[src/rtl/gmem_rd_arbiter_if.sv]
// Read-side bundle between N compute masters, the arbiter and the global
// memory model's single-ID AXI read port. The slave modport is the arbiter's
// view; the master modport is the surrounding environment (masters + memory).
interface gmem_rd_arbiter_if #(
  parameter int N_PORTS = 4,
  parameter int ADDR_W  = 32,
  parameter int DATA_W  = 512,
  parameter int ID_W    = 4
);
  // compute-master side
  logic [N_PORTS*ADDR_W-1:0] m_araddr;
  logic [N_PORTS*8-1:0]      m_arlen;
  logic [N_PORTS-1:0]        m_arvalid;
  logic [N_PORTS-1:0]        m_arready;
  logic [DATA_W-1:0]         m_rdata;
  logic                      m_rlast;
  logic [N_PORTS-1:0]        m_rvalid;
  logic [N_PORTS-1:0]        m_rready;
  // memory-model side
  logic [ADDR_W-1:0]         s_araddr;
  logic [7:0]                s_arlen;
  logic                      s_arvalid;
  logic                      s_arready;
  logic [ID_W-1:0]           s_arid;
  logic [DATA_W-1:0]         s_rdata;
  logic                      s_rlast;
  logic                      s_rvalid;
  logic                      s_rready;
  logic [ID_W-1:0]           s_rid;

  modport slave (
    input  m_araddr, m_arlen, m_arvalid, m_rready,
    output m_arready, m_rdata, m_rlast, m_rvalid,
    output s_araddr, s_arlen, s_arvalid, s_arid, s_rready,
    input  s_arready, s_rdata, s_rlast, s_rvalid, s_rid
  );

  modport master (
    output m_araddr, m_arlen, m_arvalid, m_rready,
    input  m_arready, m_rdata, m_rlast, m_rvalid,
    input  s_araddr, s_arlen, s_arvalid, s_arid, s_rready,
    output s_arready, s_rdata, s_rlast, s_rvalid, s_rid
  );
endinterface

[src/rtl/gmem_rd_arbiter.sv]
// Round-robin read arbiter for the global memory model's single-ID AXI port.
// One burst in flight at a time; R beats are steered back to the granted
// master from the registered owner, and the returned beat count is checked
// against the granted arlen (sticky len_err).
module gmem_rd_arbiter #(
  parameter int N_PORTS = 4,
  parameter int ADDR_W  = 32,
  parameter int DATA_W  = 512,
  parameter int ID_W    = 4
) (
  input  logic              clk,
  input  logic              nrst,
  gmem_rd_arbiter_if.slave  bus,
  output logic              busy,
  output logic              len_err
);

  localparam int PTR_W = (N_PORTS > 1) ? $clog2(N_PORTS) : 1;

  typedef enum logic [1:0] {IDLE = 2'd0, ADDR = 2'd1, DATA = 2'd2} state_t;

  state_t             state, state_nxt;
  logic [PTR_W-1:0]   rr_ptr;
  logic [PTR_W-1:0]   owner;
  logic [PTR_W-1:0]   win;
  logic [PTR_W:0]     arb_idx;
  logic               arb_found;
  logic               req_any;
  logic [7:0]         exp_len;
  logic [8:0]         beat_cnt;
  logic [ADDR_W-1:0]  araddr_q;
  logic [7:0]         arlen_q;
  logic               arvalid_q;
  logic [N_PORTS-1:0] arready_q;
  logic               r_hs;
  logic               unused_rid;

  // The memory model is driven with a single ID, so the returned ID carries no information.
  assign unused_rid = ^bus.s_rid;

  assign req_any       = |bus.m_arvalid;
  assign busy          = (state != IDLE);
  assign bus.s_araddr  = araddr_q;
  assign bus.s_arlen   = arlen_q;
  assign bus.s_arvalid = arvalid_q;
  assign bus.s_arid    = '0;
  assign bus.m_arready = arready_q;
  assign bus.m_rdata   = bus.s_rdata;
  assign r_hs          = (state == DATA) && bus.s_rvalid && bus.m_rready[owner];

  // Round-robin pick: first requesting port at or above rr_ptr, wrapping.
  always_comb begin
    arb_idx   = '0;
    arb_found = 1'b0;
    win       = rr_ptr;
    for (int i = 0; i < N_PORTS; i++) begin
      arb_idx = {1'b0, rr_ptr} + (PTR_W+1)'(i);
      if (arb_idx >= (PTR_W+1)'(N_PORTS)) arb_idx = arb_idx - (PTR_W+1)'(N_PORTS);
      if (!arb_found && bus.m_arvalid[arb_idx[PTR_W-1:0]]) begin
        arb_found = 1'b1;
        win       = arb_idx[PTR_W-1:0];
      end
    end
  end

  // State register.
  always_ff @(posedge clk) begin
    if (nrst) state <= IDLE;
    else      state <= state_nxt;
  end

  // Next state and R-channel steering; R is only routed while a burst owns the port.
  always_comb begin
    state_nxt     = state;
    bus.m_rvalid  = '0;
    bus.s_rready  = 1'b0;
    bus.m_rlast   = 1'b0;
    case (state)
      IDLE: if (req_any) state_nxt = ADDR;
      ADDR: if (bus.s_arready) state_nxt = DATA;
      DATA: begin
        bus.m_rvalid[owner] = bus.s_rvalid;
        bus.s_rready        = bus.m_rready[owner];
        bus.m_rlast         = bus.s_rlast;
        if (r_hs && bus.s_rlast) state_nxt = IDLE;
      end
      default: state_nxt = IDLE;
    endcase
  end

  // Grant capture, AR hold, beat counting and length check.
  always_ff @(posedge clk) begin
    if (nrst) begin
      rr_ptr    <= '0;
      owner     <= '0;
      exp_len   <= '0;
      beat_cnt  <= '0;
      araddr_q  <= '0;
      arlen_q   <= '0;
      arvalid_q <= 1'b0;
      arready_q <= '0;
      len_err   <= 1'b0;
    end else begin
      // m_arready is a one-cycle pulse; the master still holds its request during it.
      arready_q <= '0;
      case (state)
        IDLE: if (req_any) begin
          owner     <= win;
          exp_len   <= bus.m_arlen[win*8 +: 8];
          araddr_q  <= bus.m_araddr[win*ADDR_W +: ADDR_W];
          arlen_q   <= bus.m_arlen[win*8 +: 8];
          arvalid_q <= 1'b1;
          arready_q <= N_PORTS'(1) << win;
          rr_ptr    <= (win == PTR_W'(N_PORTS-1)) ? '0 : win + 1'b1;
        end
        ADDR: if (bus.s_arready) begin
          arvalid_q <= 1'b0;
          beat_cnt  <= '0;
        end
        DATA: if (r_hs) begin
          beat_cnt <= beat_cnt + 9'd1;
          // Early rlast, late rlast and overrun all compare pre-increment count.
          if (bus.s_rlast) begin
            if (beat_cnt != {1'b0, exp_len}) len_err <= 1'b1;
          end else if (beat_cnt == {1'b0, exp_len}) begin
            len_err <= 1'b1;
          end
        end
        default: ;
      endcase
    end
  end

endmodule

[src/flat_wrapper.sv]
// flat-port wrapper written by rule: the top's interface ports become plain ports
module gmem_rd_arbiter_flat 
#(
  parameter int N_PORTS = 4,
  parameter int ADDR_W  = 32,
  parameter int DATA_W  = 512,
  parameter int ID_W    = 4
)
  (clk, nrst, busy, len_err, bus_m_araddr, bus_m_arlen, bus_m_arvalid, bus_m_rready, bus_m_arready, bus_m_rdata, bus_m_rlast, bus_m_rvalid, bus_s_araddr, bus_s_arlen, bus_s_arvalid, bus_s_arid, bus_s_rready, bus_s_arready, bus_s_rdata, bus_s_rlast, bus_s_rvalid, bus_s_rid);
  gmem_rd_arbiter_if #(.N_PORTS(N_PORTS), .ADDR_W(ADDR_W), .DATA_W(DATA_W), .ID_W(ID_W)) bus_i ();
  input  logic clk;
  input  logic nrst;
  output logic busy;
  output logic len_err;
  input wire logic [$bits(bus_i.m_araddr)-1:0] bus_m_araddr;
  input wire logic [$bits(bus_i.m_arlen)-1:0] bus_m_arlen;
  input wire logic [$bits(bus_i.m_arvalid)-1:0] bus_m_arvalid;
  input wire logic [$bits(bus_i.m_rready)-1:0] bus_m_rready;
  output wire logic [$bits(bus_i.m_arready)-1:0] bus_m_arready;
  output wire logic [$bits(bus_i.m_rdata)-1:0] bus_m_rdata;
  output wire logic [$bits(bus_i.m_rlast)-1:0] bus_m_rlast;
  output wire logic [$bits(bus_i.m_rvalid)-1:0] bus_m_rvalid;
  output wire logic [$bits(bus_i.s_araddr)-1:0] bus_s_araddr;
  output wire logic [$bits(bus_i.s_arlen)-1:0] bus_s_arlen;
  output wire logic [$bits(bus_i.s_arvalid)-1:0] bus_s_arvalid;
  output wire logic [$bits(bus_i.s_arid)-1:0] bus_s_arid;
  output wire logic [$bits(bus_i.s_rready)-1:0] bus_s_rready;
  input wire logic [$bits(bus_i.s_arready)-1:0] bus_s_arready;
  input wire logic [$bits(bus_i.s_rdata)-1:0] bus_s_rdata;
  input wire logic [$bits(bus_i.s_rlast)-1:0] bus_s_rlast;
  input wire logic [$bits(bus_i.s_rvalid)-1:0] bus_s_rvalid;
  input wire logic [$bits(bus_i.s_rid)-1:0] bus_s_rid;
  assign bus_i.m_araddr = bus_m_araddr;
  assign bus_i.m_arlen = bus_m_arlen;
  assign bus_i.m_arvalid = bus_m_arvalid;
  assign bus_i.m_rready = bus_m_rready;
  assign bus_m_arready = bus_i.m_arready;
  assign bus_m_rdata = bus_i.m_rdata;
  assign bus_m_rlast = bus_i.m_rlast;
  assign bus_m_rvalid = bus_i.m_rvalid;
  assign bus_s_araddr = bus_i.s_araddr;
  assign bus_s_arlen = bus_i.s_arlen;
  assign bus_s_arvalid = bus_i.s_arvalid;
  assign bus_s_arid = bus_i.s_arid;
  assign bus_s_rready = bus_i.s_rready;
  assign bus_i.s_arready = bus_s_arready;
  assign bus_i.s_rdata = bus_s_rdata;
  assign bus_i.s_rlast = bus_s_rlast;
  assign bus_i.s_rvalid = bus_s_rvalid;
  assign bus_i.s_rid = bus_s_rid;
  gmem_rd_arbiter #(.N_PORTS(N_PORTS), .ADDR_W(ADDR_W), .DATA_W(DATA_W), .ID_W(ID_W)) u_core (.clk(clk), .nrst(nrst), .bus(bus_i), .busy(busy), .len_err(len_err));
endmodule
[config.mk]
export PLATFORM = asap7
export DESIGN_NAME = gmem_rd_arbiter_flat
export DESIGN_NICKNAME = d
export VERILOG_FILES = /design/src/rtl/gmem_rd_arbiter_if.sv /design/src/rtl/gmem_rd_arbiter.sv /design/src/flat_wrapper.sv
export SDC_FILE = /design/constraint.sdc
export NUM_CORES = 1
export LEC_CHECK = 0
export BUFFER_PORTS_ARGS = -buffer_cell BUFx2_ASAP7_75t_R
export CAP_MARGIN = 20
export CORE_AREA = 1.2 1.2 42 42.2
export CORNER = BC
export DETAILED_ROUTE_END_ITERATION = 8
export DIE_AREA = 0 0 43.2 43.4
export SETUP_SLACK_MARGIN = 5.0
export SYNTH_ARGS = -nofsm -noshare
export SYNTH_HDL_FRONTEND = slang
export SYNTH_SLANG_ARGS = --single-unit
[constraint.sdc]
# times in ps, capacitances in fF
create_clock -name clk -period 287 [get_ports clk]
set_clock_uncertainty 20 [all_clocks]
set_input_delay 28.7 -clock clk [delete_from_list [all_inputs] [get_ports clk]]
set_output_delay 28.7 -clock clk [all_outputs]
set_load 2 [all_outputs]
# ---- Yosys cells after proc, flatten, opt, wreduce, memory -nomap -nowiden
# Cells that the tools add are included.
dict set report totals {
  elab_cells 106
  input_bits 689
  out_inout_bits 569
  reg_bits 61
}
dict set report classes {
  add_sub_neg 9
  mux 40
  shifts 3
  n_eq_ne 10
  reduce_logical 22
  order_cmp 10
  bitwise 3
}
# operator n
set ops {}
lappend ops {{$shiftx A128 B8 Y32} 1}
lappend ops {{$shiftx A32 B6 Y8} 1}
lappend ops {{$mux W2} 12}
lappend ops {{$mux W9} 2}
lappend ops {{$pmux W9 S2} 1}
lappend ops {{$mux W1} 16}
lappend ops {{$lt A2 B3 Y1 const B} 5}
lappend ops {{$bmux W1 S2} 5}
lappend ops {{$add A9 B1 Y9 const B} 1}
lappend ops {{$eq A9 B8 Y1} 1}
lappend ops {{$ge A3 B3 Y1 const B} 3}
lappend ops {{$ne A9 B8 Y1} 1}
lappend ops {{$reduce_and A3 Y1} 3}
lappend ops {{$reduce_bool A2 Y1} 4}
lappend ops {{$sub A2 B1 Y2 const B} 4}
lappend ops {{$logic_and A1 B1 Y1} 7}
lappend ops {{$add A2 B2 Y3 const B} 2}
lappend ops {{$ne A2 B1 Y1 const B} 3}
lappend ops {{$pmux W2 S3} 1}
lappend ops {{$and A4 B4 Y4} 1}
lappend ops {{$eq A2 B2 Y1 const B} 2}
lappend ops {{$mux W4} 1}
lappend ops {{$ne A2 B2 Y1 const B} 2}
lappend ops {{$reduce_and A4 Y1} 1}
lappend ops {{14 further kinds} 17}

# ---- Depth between registers and ports, before layout
# Gate-level depths: netlist (run 1).
dict set report logic_depth {
  word_depth 16
  ltp_mapped 8
  mapped_depth_nobuf 5
}

# ---- Worst setup path before layout (run 1)
# Ideal clock, no wire load.
dict set report synth_path {
  path_kind {register to register}
  from {reg u_core.rr_ptr[1]}
  to {reg u_core.araddr_q[0], in the netlist u_core.bus.s_araddr[0]}
  period_less_slack_ps 214.8
  path_slack_ps 72.2
  n_path_buf 1
  setup_ps 15.3
  arrival_ps 179.5
  stages_incl_launch_ff 7
  t_required_ps 251.7
  cell_sequence {DFFHQNx1 > INVx1 > AO22x1 > AO222x2 > NOR3x2 > BUFx2 > AO221x2}
}
dict set report synth_via {
  elab_chain_cells 15
  word_cells_on_any_way 37
  classes_between {add/sub (7); order compare (4); shift (1); mux (19); reduce/logical (6)}
}
# element line
set synth_lines {}
lappend synth_lines {{start: declaration} gmem_rd_arbiter.sv:23} ;# logic [PTR_W-1:0] rr_ptr;
lappend synth_lines {{start signal: assignment} gmem_rd_arbiter.sv:114} ;# rr_ptr <= (win == PTR_W'(N_PORTS-1)) ? '0 : win + 1'b1;
lappend synth_lines {{parallel branches: the longest is 13 deep, another holds $add A2 B1 Y3} -}
lappend synth_lines {{$mux W2 (*)} gmem_rd_arbiter.sv:59} ;# if (!arb_found && bus.m_arvalid[arb_idx[PTR_W-1:0]]) begin
lappend synth_lines {{$shiftx A128 B8 Y32 (*)} gmem_rd_arbiter.sv:110} ;# araddr_q <= bus.m_araddr[win*ADDR_W +: ADDR_W];
lappend synth_lines {{end signal: assignment} gmem_rd_arbiter.sv:110}
lappend synth_lines {{end: declaration} gmem_rd_arbiter.sv:31} ;# logic [ADDR_W-1:0] araddr_q;
# Mark *: on every way between the ends. The select of a mux whose other input is x is not followed.
# A chain may end at the register's enable or synchronous reset.

# ---- Worst setup path in the final report (run 1)
dict set report layout_path {
  from {reg u_core.rr_ptr[0]}
  to {reg u_core.exp_len[4]}
}
dict set report layout_via {
  elab_chain_cells 15
  word_cells_on_any_way 37
  classes_between {add/sub (7); order compare (4); shift (1); mux (19); reduce/logical (6)}
}
# element line
set layout_lines {}
lappend layout_lines {{parallel branches: the longest is 13 deep, another holds $add A2 B1 Y3} -}
lappend layout_lines {{$mux W2 (*)} gmem_rd_arbiter.sv:59}
lappend layout_lines {{$shiftx A32 B6 Y8 (*)} gmem_rd_arbiter.sv:109} ;# exp_len <= bus.m_arlen[win*8 +: 8];
lappend layout_lines {{end signal: assignment} gmem_rd_arbiter.sv:109}
lappend layout_lines {{end: declaration} gmem_rd_arbiter.sv:29} ;# logic [7:0] exp_len;
# Marked as above.

==> impl_metrics.sql, run 1 <==
INSERT INTO impl_metrics (metric_group, metric, value, unit) VALUES
('power', 'total_power', '1670', 'uW'),
('final_layout', 'drive_gt1_share', '57.0', '%'),
('clock_tree', 'cts_root_buf', 'BUFx8_ASAP7_75t_R', ''),
('timing', 'final-setup-viol-count', '0', ''),
('flow_run', 'max-cap-violations', '0', ''),
('synth', 'yosys.cell_types.count', '32', ''),
('floorplanning', 'std_cell_rows', '151', ''),
('timing', 'report.final.slew_viol_count', '0', ''),
('power', 'total_power_per_unit_cell_area', '16300', 'nW/um^2'),
('floorplanning', 'fp.dieArea', '1870', 'sq um'),
('critical_path', 'required_time_worst_endpoint', '311', 'ps'),
('critical_path', 'timing_worst_setup_path_type', 'reg -> reg', ''),
('hold_path', 'hold_start', 'bus_m_araddr[94]', ''),
('timing', 'fmaxAchievable', '3740', 'MHz'),
('critical_path', 'worst_setup_path_startpoint', 'u_core.rr_ptr[0]$_SDFFE_PP0P_', ''),
('global_route', 'globalRouteTotalUtil', '8.84', '%'),
('critical_path', 'worstPathCellList', 'AO21x1 > AO221x2 > BUFx3 > AND3x1 > AO21x1 > BUFx2 > AO221x2 > BUFx2', ''),
('route', 'drt_iter0_drc', '184', ''),
('critical_path', 'crit_fanout', '28', ''),
('synth', 'ys_seq_elements', '61', ''),
('final_layout', 'insertedDiodeCount', '0', ''),
('floorplanning', 'pin_count', '1258', ''),
('synth', 'postSynthCellCount', '1034', ''),
('clock_tree', 'post_cts.resized_instances', '0', ''),
('global_route', 'grt_max_degree', '51', ''),
('global_route', 'grt_first_pass_wirelength', '15800', 'um'),
('floorplanning', 'floorplan.initialDensity', '5.90', '%'),
('route', 'vias', '8276', ''),
('global_route', 'gr-max-usage-layer', 'M4', ''),
('power', 'p_leak', '0.0581', 'uW'),
('route', 'route.antenna.remaining_nets', '0', ''),
('clock_tree', 'ctsHtreeMaxLevel', '3', ''),
('critical_path', 'stages_on_worst_setup_path', '8', ''),
('clock_tree', 'cts_num_sinks', '61', ''),
('critical_path', 'cp_num_buf_inv', '3', ''),
('global_route', 'grt_util_m4', '19.8', '%'),
('placed_design', 'gp_routability_congestion', '0.615', ''),
('global_route', 'grt-ovfl-total', '0', ''),
('power', 'vdd_drop_max', '3670', 'uV'),
('final_layout', 'layout.cells.most_common', 'BUFx2_ASAP7_75t_R', ''),
('timing', 'final_period_minus_worst_setup_slack', '268', 'ps'),
('timing', 'final_min_period_over_clock_period', '93.3', '%'),
('synth', 'average_cell_area_after_synthesis', '0.0947', 'sq um'),
('critical_path', 'arrival', '292', 'ps'),
('critical_path', 'critical_path.reg2reg.endpoint', 'u_core.exp_len[4]$_SDFFE_PP0P_', ''),
('global_route', 'groute.layer.m3.usage', '4.85', '%'),
('placed_design', 'port-buffer-count', '225', ''),
('clock_tree', 'clockBufferDepth', '2', ''),
('floorplanning', 'die_width', '43.2', 'um'),
('synth', 'synth_warnings', '1', ''),
('synth', 'syn_area', '97.9', 'sq um'),
('clock_tree', 'worst_skew_pair.late_latency', '49', 'ps'),
('timing', 'hold_violations', '0', ''),
('timing', 'setup_repair_after_global_routing_missed_its_margin', 'no', ''),
('critical_path', 'cpLargestDelayFamily', 'compound AO/OA/AOI/OAI gates', ''),
('floorplanning', 'design.core.area', '1660', 'sq um'),
('clock_tree', 'clk_pin_slew', '14', 'ps'),
('timing', 'worstMarginPinSlew', '107', 'ps'),
('synth', 'synth.yosys.seq_area_share', '18.2', '%'),
('outcome', 'run_status', 'finished, final reports clean', ''),
('route', 'drt_drc_violations_left', '0', ''),
('route', 'total_iterations_of_the_first_detailed_routing_run', '4', ''),
('critical_path', 'cp-start-kind', 'register', ''),
('route', 'wire_length_per_cell_after_detailed_routing', '11.1', 'um'),
('final_layout', 'post_layout_net_count', '1599', ''),
('final_layout', 'area_delta_synth_final', '4.63', '%'),
('global_route', 'grt_util_m2', '4.50', '%'),
('critical_path', 'reg2reg_depth', '8', ''),
('global_route', 'first_global_vias', '7334', ''),
('critical_path', 'highest_cell_delay_on_the_worst_timing_path', '47', 'ps'),
('critical_path', 'critical_path.slowest_cell', 'DFFHQNx1_ASAP7_75t_R', '');
==> area by class of cell <==
| type | instances | area (sq um) |
|---|---|---|
| flip-flops and latches | 61 | 17.8 |
| clock inverters | 3 | 0.525 |
| tie cells | 4 | 0.175 |
| well taps | 378 | 11.0 |
| clock buffers | 13 | 2.80 |
| fillers | 5864 | 1560 |
| multi-input cells | 346 | 35.8 |
| inverters | 62 | 2.73 |
| repair buffers | 426 | 31.6 |
==> sequential cells by signal, summed over array words and instances, names as in the netlist <==
register and flops:
u_core.len_err 1, u_core.beat_cnt 9, u_core.bus.m_arready 4, u_core.exp_len 8, u_core.rr_ptr 2, u_core.state 2, u_core.owner 2, u_core.bus.s_arvalid 1
u_core.bus.s_araddr 32
==> through the flow <==
stage | hold WS, ps | util (%) | instance area, sq um | setup WS, ps | cells
after floorplan | 16.5 | - | 98.1 | 72.2 | 1037
after global placement | 25.6 | 5.15 | 85.5 | 34.5 | 1090
after detailed placement | 25.4 | 5.15 | 85.5 | 33.1 | 1090
after CTS | 0.0193 | 6.17 | 102 | 15.5 | 1293
after global routing | 1.20 | 6.17 | 102 | 7.86 | 1293
final | 7.87 | 6.17 | 102 | 19.3 | 1293
==> where the power goes <==
part / switching (uW) / total (uW) / internal, uW
combinational: 370 / 774 / 403
sequential: 31.0 / 443 / 412
clock: 181 / 455 / 274
total: 582 / 1670 / 1090
==> synth_stat cells <==
library cell / instances / area (sq um)
BUFx2_ASAP7_75t_R: 543 / 39.6
AND3x1_ASAP7_75t_R: 132 / 11.5
AO21x1_ASAP7_75t_R: 89 / 7.79
INVx1_ASAP7_75t_R: 62 / 2.71
DFFHQNx1_ASAP7_75t_R: 61 / 17.8
AO221x2_ASAP7_75t_R: 39 / 6.25
BUFx3_ASAP7_75t_R: 15 / 1.31
NOR2x1_ASAP7_75t_R: 11 / 0.962
XNOR2x2_ASAP7_75t_R: 10 / 1.60
NAND2x1_ASAP7_75t_R: 9 / 0.787
OA211x2_ASAP7_75t_R: 8 / 0.933
AND2x2_ASAP7_75t_R: 7 / 0.612
OR3x1_ASAP7_75t_R: 7 / 0.612
AO22x1_ASAP7_75t_R: 4 / 0.525
BUFx6f_ASAP7_75t_R: 4 / 0.583
OR4x1_ASAP7_75t_R: 4 / 0.408
AND4x1_ASAP7_75t_R: 3 / 0.306
AND5x1_ASAP7_75t_R: 3 / 0.350
OAI21x1_ASAP7_75t_R: 3 / 0.350
OR2x2_ASAP7_75t_R: 3 / 0.262
AO211x2_ASAP7_75t_R: 2 / 0.467
AO221x1_ASAP7_75t_R: 2 / 0.292
AOI211x1_ASAP7_75t_R: 2 / 0.350
BUFx4f_ASAP7_75t_R: 2 / 0.233
OA21x2_ASAP7_75t_R: 2 / 0.204
AND2x4_ASAP7_75t_R: 1 / 0.146
AO222x2_ASAP7_75t_R: 1 / 0.175
AO32x1_ASAP7_75t_R: 1 / 0.117
AOI21x1_ASAP7_75t_R: 1 / 0.117
NOR3x2_ASAP7_75t_R: 1 / 0.292
OA31x2_ASAP7_75t_R: 1 / 0.219
TIELOx1_ASAP7_75t_R: 1 / 0.0437
==> cell families after synthesis <==
group	count (synthesis)	synth area share, %
buffers and inverters	626	45.4
xor gates and xnor gates	10	1.64
and+or+nand+nor	181	16.6
AOI/OAI and AO/OA	155	18.2
DFF	61	18.2
other	1	0.0447
==> worst min path at each step <==
| stage | cells after the start | end | slack (ps) |
|---|---|---|---|
| floorplan | 2 | u_core.state[0]$_SDFFE_PP0P_ | 17 |
| finish | 4 | u_core.bus.s_araddr[30]$_SDFFE_PP0P_ | 8 |
| detailed placement | 2 | u_core.len_err$_SDFFE_PP0P_ | 25 |
| CTS | 4 | u_core.bus.s_araddr[20]$_SDFFE_PP0P_ | 0.02 |
| global placement | 2 | u_core.bus.s_arvalid$_SDFFE_PP0P_ | 26 |
| global route | 4 | u_core.bus.s_araddr[20]$_SDFFE_PP0P_ | 1 |
==> timing repair <==
| action | 4_1_cts | 5_1_grt |
|---|---|---|
| setup buffers | 0 | 0 |
| endpoints found under the hold margin | 46 | 0 |
| hold buffers | 187 | 0 |
==> metal layers <==
metal	vias to the layer above	routed length, um
M1	2647	-
M2	3618	1330
M3	903	1870
M4	938	5630
M5	154	5150
M6	16	301
M7	-	47
==> worst reg2reg max path: cells and delay by family, from the launching register on <==
| family | cells | stage delay [ps] |
|---|---|---|
| AOI/OAI and AO/OA | 4 | 94 |
| buffers and inverters | 3 | 56 |
| and+or+nand+nor | 1 | 48 |
| DFF | 1 | 47 |
(Power assumes the default switching activity.)
==> inputs of run 2 (changes only) <==
--- a/config.mk
+++ b/config.mk
@@ -11,7 +11,7 @@
 export CORNER = BC
 export DETAILED_ROUTE_END_ITERATION = 8
 export DIE_AREA = 0 0 43.2 43.4
-export SETUP_SLACK_MARGIN = 5.0
+export SETUP_SLACK_MARGIN = 50.0
 export SYNTH_ARGS = -nofsm -noshare
 export SYNTH_HDL_FRONTEND = slang
 export SYNTH_SLANG_ARGS = --single-unit
==> run 2 against run 1 <==
  * Clock power barely moved
  * Sequential share of layout area fell by 0.79 points
  * Via count rose by 3.3%
  * Die area did not move
  * Combinational power fell by 0.9%
  * Utilization rose by 0.32 points
  * Register-to-register slack improved by 22 ps
  * Fmax rose by 9.1%
  * Total power fell by 0.45%
==> impl_metrics.sql, run 2 (same netlist as run 1, synthesis figures left out) <==
INSERT INTO impl_metrics (metric_group, metric, value, unit) VALUES
('outcome', 'run_status', 'finished, final reports clean', ''),
('global_route', 'first_global_vias', '7489', ''),
('floorplanning', 'floorplan.initialDensity', '5.90', '%'),
('clock_tree', 'ctsHtreeMaxLevel', '3', ''),
('route', 'drt_iter0_drc', '226', ''),
('final_layout', 'insertedDiodeCount', '0', ''),
('critical_path', 'cp-start-kind', 'register', ''),
('clock_tree', 'cts_num_sinks', '61', ''),
('route', 'wl_m2', '1420', 'um'),
('route', 'detail_route.vias_per_cell', '6.34', ''),
('power', 'p_leak', '0.0624', 'uW'),
('timing', 'report.final.slew_viol_count', '0', ''),
('timing', 'setup_repair_after_global_routing_missed_its_margin', 'yes', ''),
('timing', 'final_period_minus_worst_setup_slack', '245', 'ps'),
('timing', 'slew_headroom', '71.4', '%'),
('timing', 'fmaxAchievable', '4080', 'MHz'),
('clock_tree', 'clockBufferDepth', '2', ''),
('route', 'wirelength', '14500', 'um'),
('final_layout', 'layout.cells.most_common', 'BUFx2_ASAP7_75t_R', ''),
('flow_run', 'max-cap-violations', '0', ''),
('clock_tree', 'cts_root_buf', 'BUFx8_ASAP7_75t_R', ''),
('route', 'route.m4.wl', '5620', 'um'),
('clock_tree', 'clk_pin_slew', '14', 'ps'),
('power', 'vdd_drop_max', '3450', 'uV'),
('placed_design', 'gp_routability_congestion', '0.615', ''),
('critical_path', 'critical_path.endpoint_type', 'register', ''),
('route', 'vias', '8552', ''),
('final_layout', 'number_of_flip_flops_under_the_largest_register_name', '32', ''),
('clock_tree', 'cts_tree', 'done', ''),
('route', 'wl_m3', '1960', 'um'),
('critical_path', 'crit_fanout', '28', ''),
('placed_design', 'place_hpwl', '13500', 'um'),
('power', 'total_power_per_unit_cell_area', '15400', 'nW/um^2'),
('timing', 'final-setup-viol-count', '0', ''),
('floorplanning', 'design.core.area', '1660', 'sq um'),
('timing', 'timing.setup.tns', '0', 'ps'),
('critical_path', 'arrival', '270', 'ps'),
('placed_design', 'port-buffer-count', '225', ''),
('timing', 'worstMarginPinSlew', '91.5', 'ps'),
('final_layout', 'post_layout_net_count', '1654', ''),
('hold_path', 'hp-class', 'in -> reg', ''),
('floorplanning', 'die_width', '43.2', 'um'),
('route', 'drt_drc_violations_left', '0', ''),
('floorplanning', 'fp.dieArea', '1870', 'sq um'),
('timing', 'final_min_period_over_clock_period', '85.5', '%'),
('clock_tree', 'cts_buffers', '9', ''),
('floorplanning', 'pin_count', '1258', ''),
('global_route', 'grt-ovfl-total', '0', ''),
('timing', 'hold_violations', '0', ''),
('final_layout', 'final_cell_mix', 'BUFx2_ASAP7_75t_R, AND3x1_ASAP7_75t_R, AO21x1_ASAP7_75t_R, INVx1_ASAP7_75t_R, DFFHQNx1_ASAP7_75t_R', ''),
('final_layout', 'area_delta_synth_final', '10.0', '%'),
('placed_design', 'postPlaceCellArea', '85.5', 'sq um'),
('critical_path', 'required_time_worst_endpoint', '311', 'ps'),
('global_route', 'globalRouteTotalUtil', '8.89', '%'),
('route', 'total_iterations_of_the_first_detailed_routing_run', '4', ''),
('final_layout', 'finalInstanceArea', '108', 'sq um'),
('clock_tree', 'worst_skew_pair.late_latency', '49', 'ps'),
('route', 'route.antenna.remaining_nets', '0', ''),
('floorplanning', 'die_h', '43.4', 'um'),
('critical_path', 'timing_worst_setup_path_type', 'reg -> reg', ''),
('global_route', 'grt_max_degree', '51', ''),
('final_layout', 'drive_gt1_share', '60.5', '%'),
('global_route', 'grt_first_pass_wirelength', '15900', 'um'),
('route', 'wire_length_per_cell_after_detailed_routing', '10.8', 'um'),
('floorplanning', 'std_cell_rows', '151', '');
## run 2: critical path, stage by stage, from the launching register on
cell	delay, ps
DFFHQNx1_ASAP7_75t_R	42
AO21x1_ASAP7_75t_R	18
AO221x2_ASAP7_75t_R	33
BUFx3_ASAP7_75t_R	20
BUFx4f_ASAP7_75t_R	16
AND3x1_ASAP7_75t_R	25
AO21x1_ASAP7_75t_R	17
AO221x2_ASAP7_75t_R	25
## run 2: worst paths after layout
check | slack [ps] | cells after the start | to | start
setup / recovery | 42 | 7 | u_core.bus.s_araddr[27]$_SDFFE_PP0P_ | u_core.rr_ptr[0]$_SDFFE_PP0P_
hold / removal | 7 | 4 | u_core.bus.s_araddr[30]$_SDFFE_PP0P_ | bus_m_araddr[126]
setup reg to reg | 42 | 7 | u_core.bus.s_araddr[27]$_SDFFE_PP0P_ | u_core.rr_ptr[0]$_SDFFE_PP0P_
hold reg to reg | 25 | 2 | u_core.len_err$_SDFFE_PP0P_ | u_core.len_err$_SDFFE_PP0P_
## run 2: timing repair
action,CTS,global route
endpoints found under the setup margin,45,46
cloned,0,1
hold buffers,223,0
pin swaps,7,27
setup buffers,9,9
gates resized for setup,18,8
hold endpoints to repair,46,0
## run 2: report_power, final
part | switching, uW | internal (uW)
clock network | 181 | 274
registers | 29.6 | 413
logic | 374 | 393
total | 585 | 1080
## run 2: area by class of cell
class                      count  area [sq um]
timing repair buffer         480          36.4
tie                            4         0.175
clock buffer                  13          2.80
inverter                      62          2.78
sequential                    61          17.8
clock inverter                 3         0.525
multi-input combinational    347          36.1
tap                          378          11.0
fill                        5778          1550
## run 2: per-layer routing
metal | global-route usage (%) | part of all wire [%]
M7 | 0.202 | 0.32
M5 | 18.8 | 36
M6 | 1.42 | 2.1
M3 | 4.93 | 13
M2 | 4.70 | 9.8
M4 | 19.7 | 39
## run 2: metrics by stage
| stage | hold slack [ps] | setup WS, ps | util [%] | std cells | power (uW) |
|---|---|---|---|---|---|
| floorplan | 16.5 | 72.2 | - | 1037 | 1130 |
| global placement | 25.6 | 34.5 | 5.15 | 1090 | 1120 |
| detailed placement | 25.4 | 33.1 | 5.15 | 1090 | 1130 |
| CTS | 0.0776 | 44.0 | 6.41 | 1338 | 1680 |
| global route | 0.904 | 41.3 | 6.49 | 1348 | 1750 |
| finish | 7.40 | 41.7 | 6.49 | 1348 | 1660 |
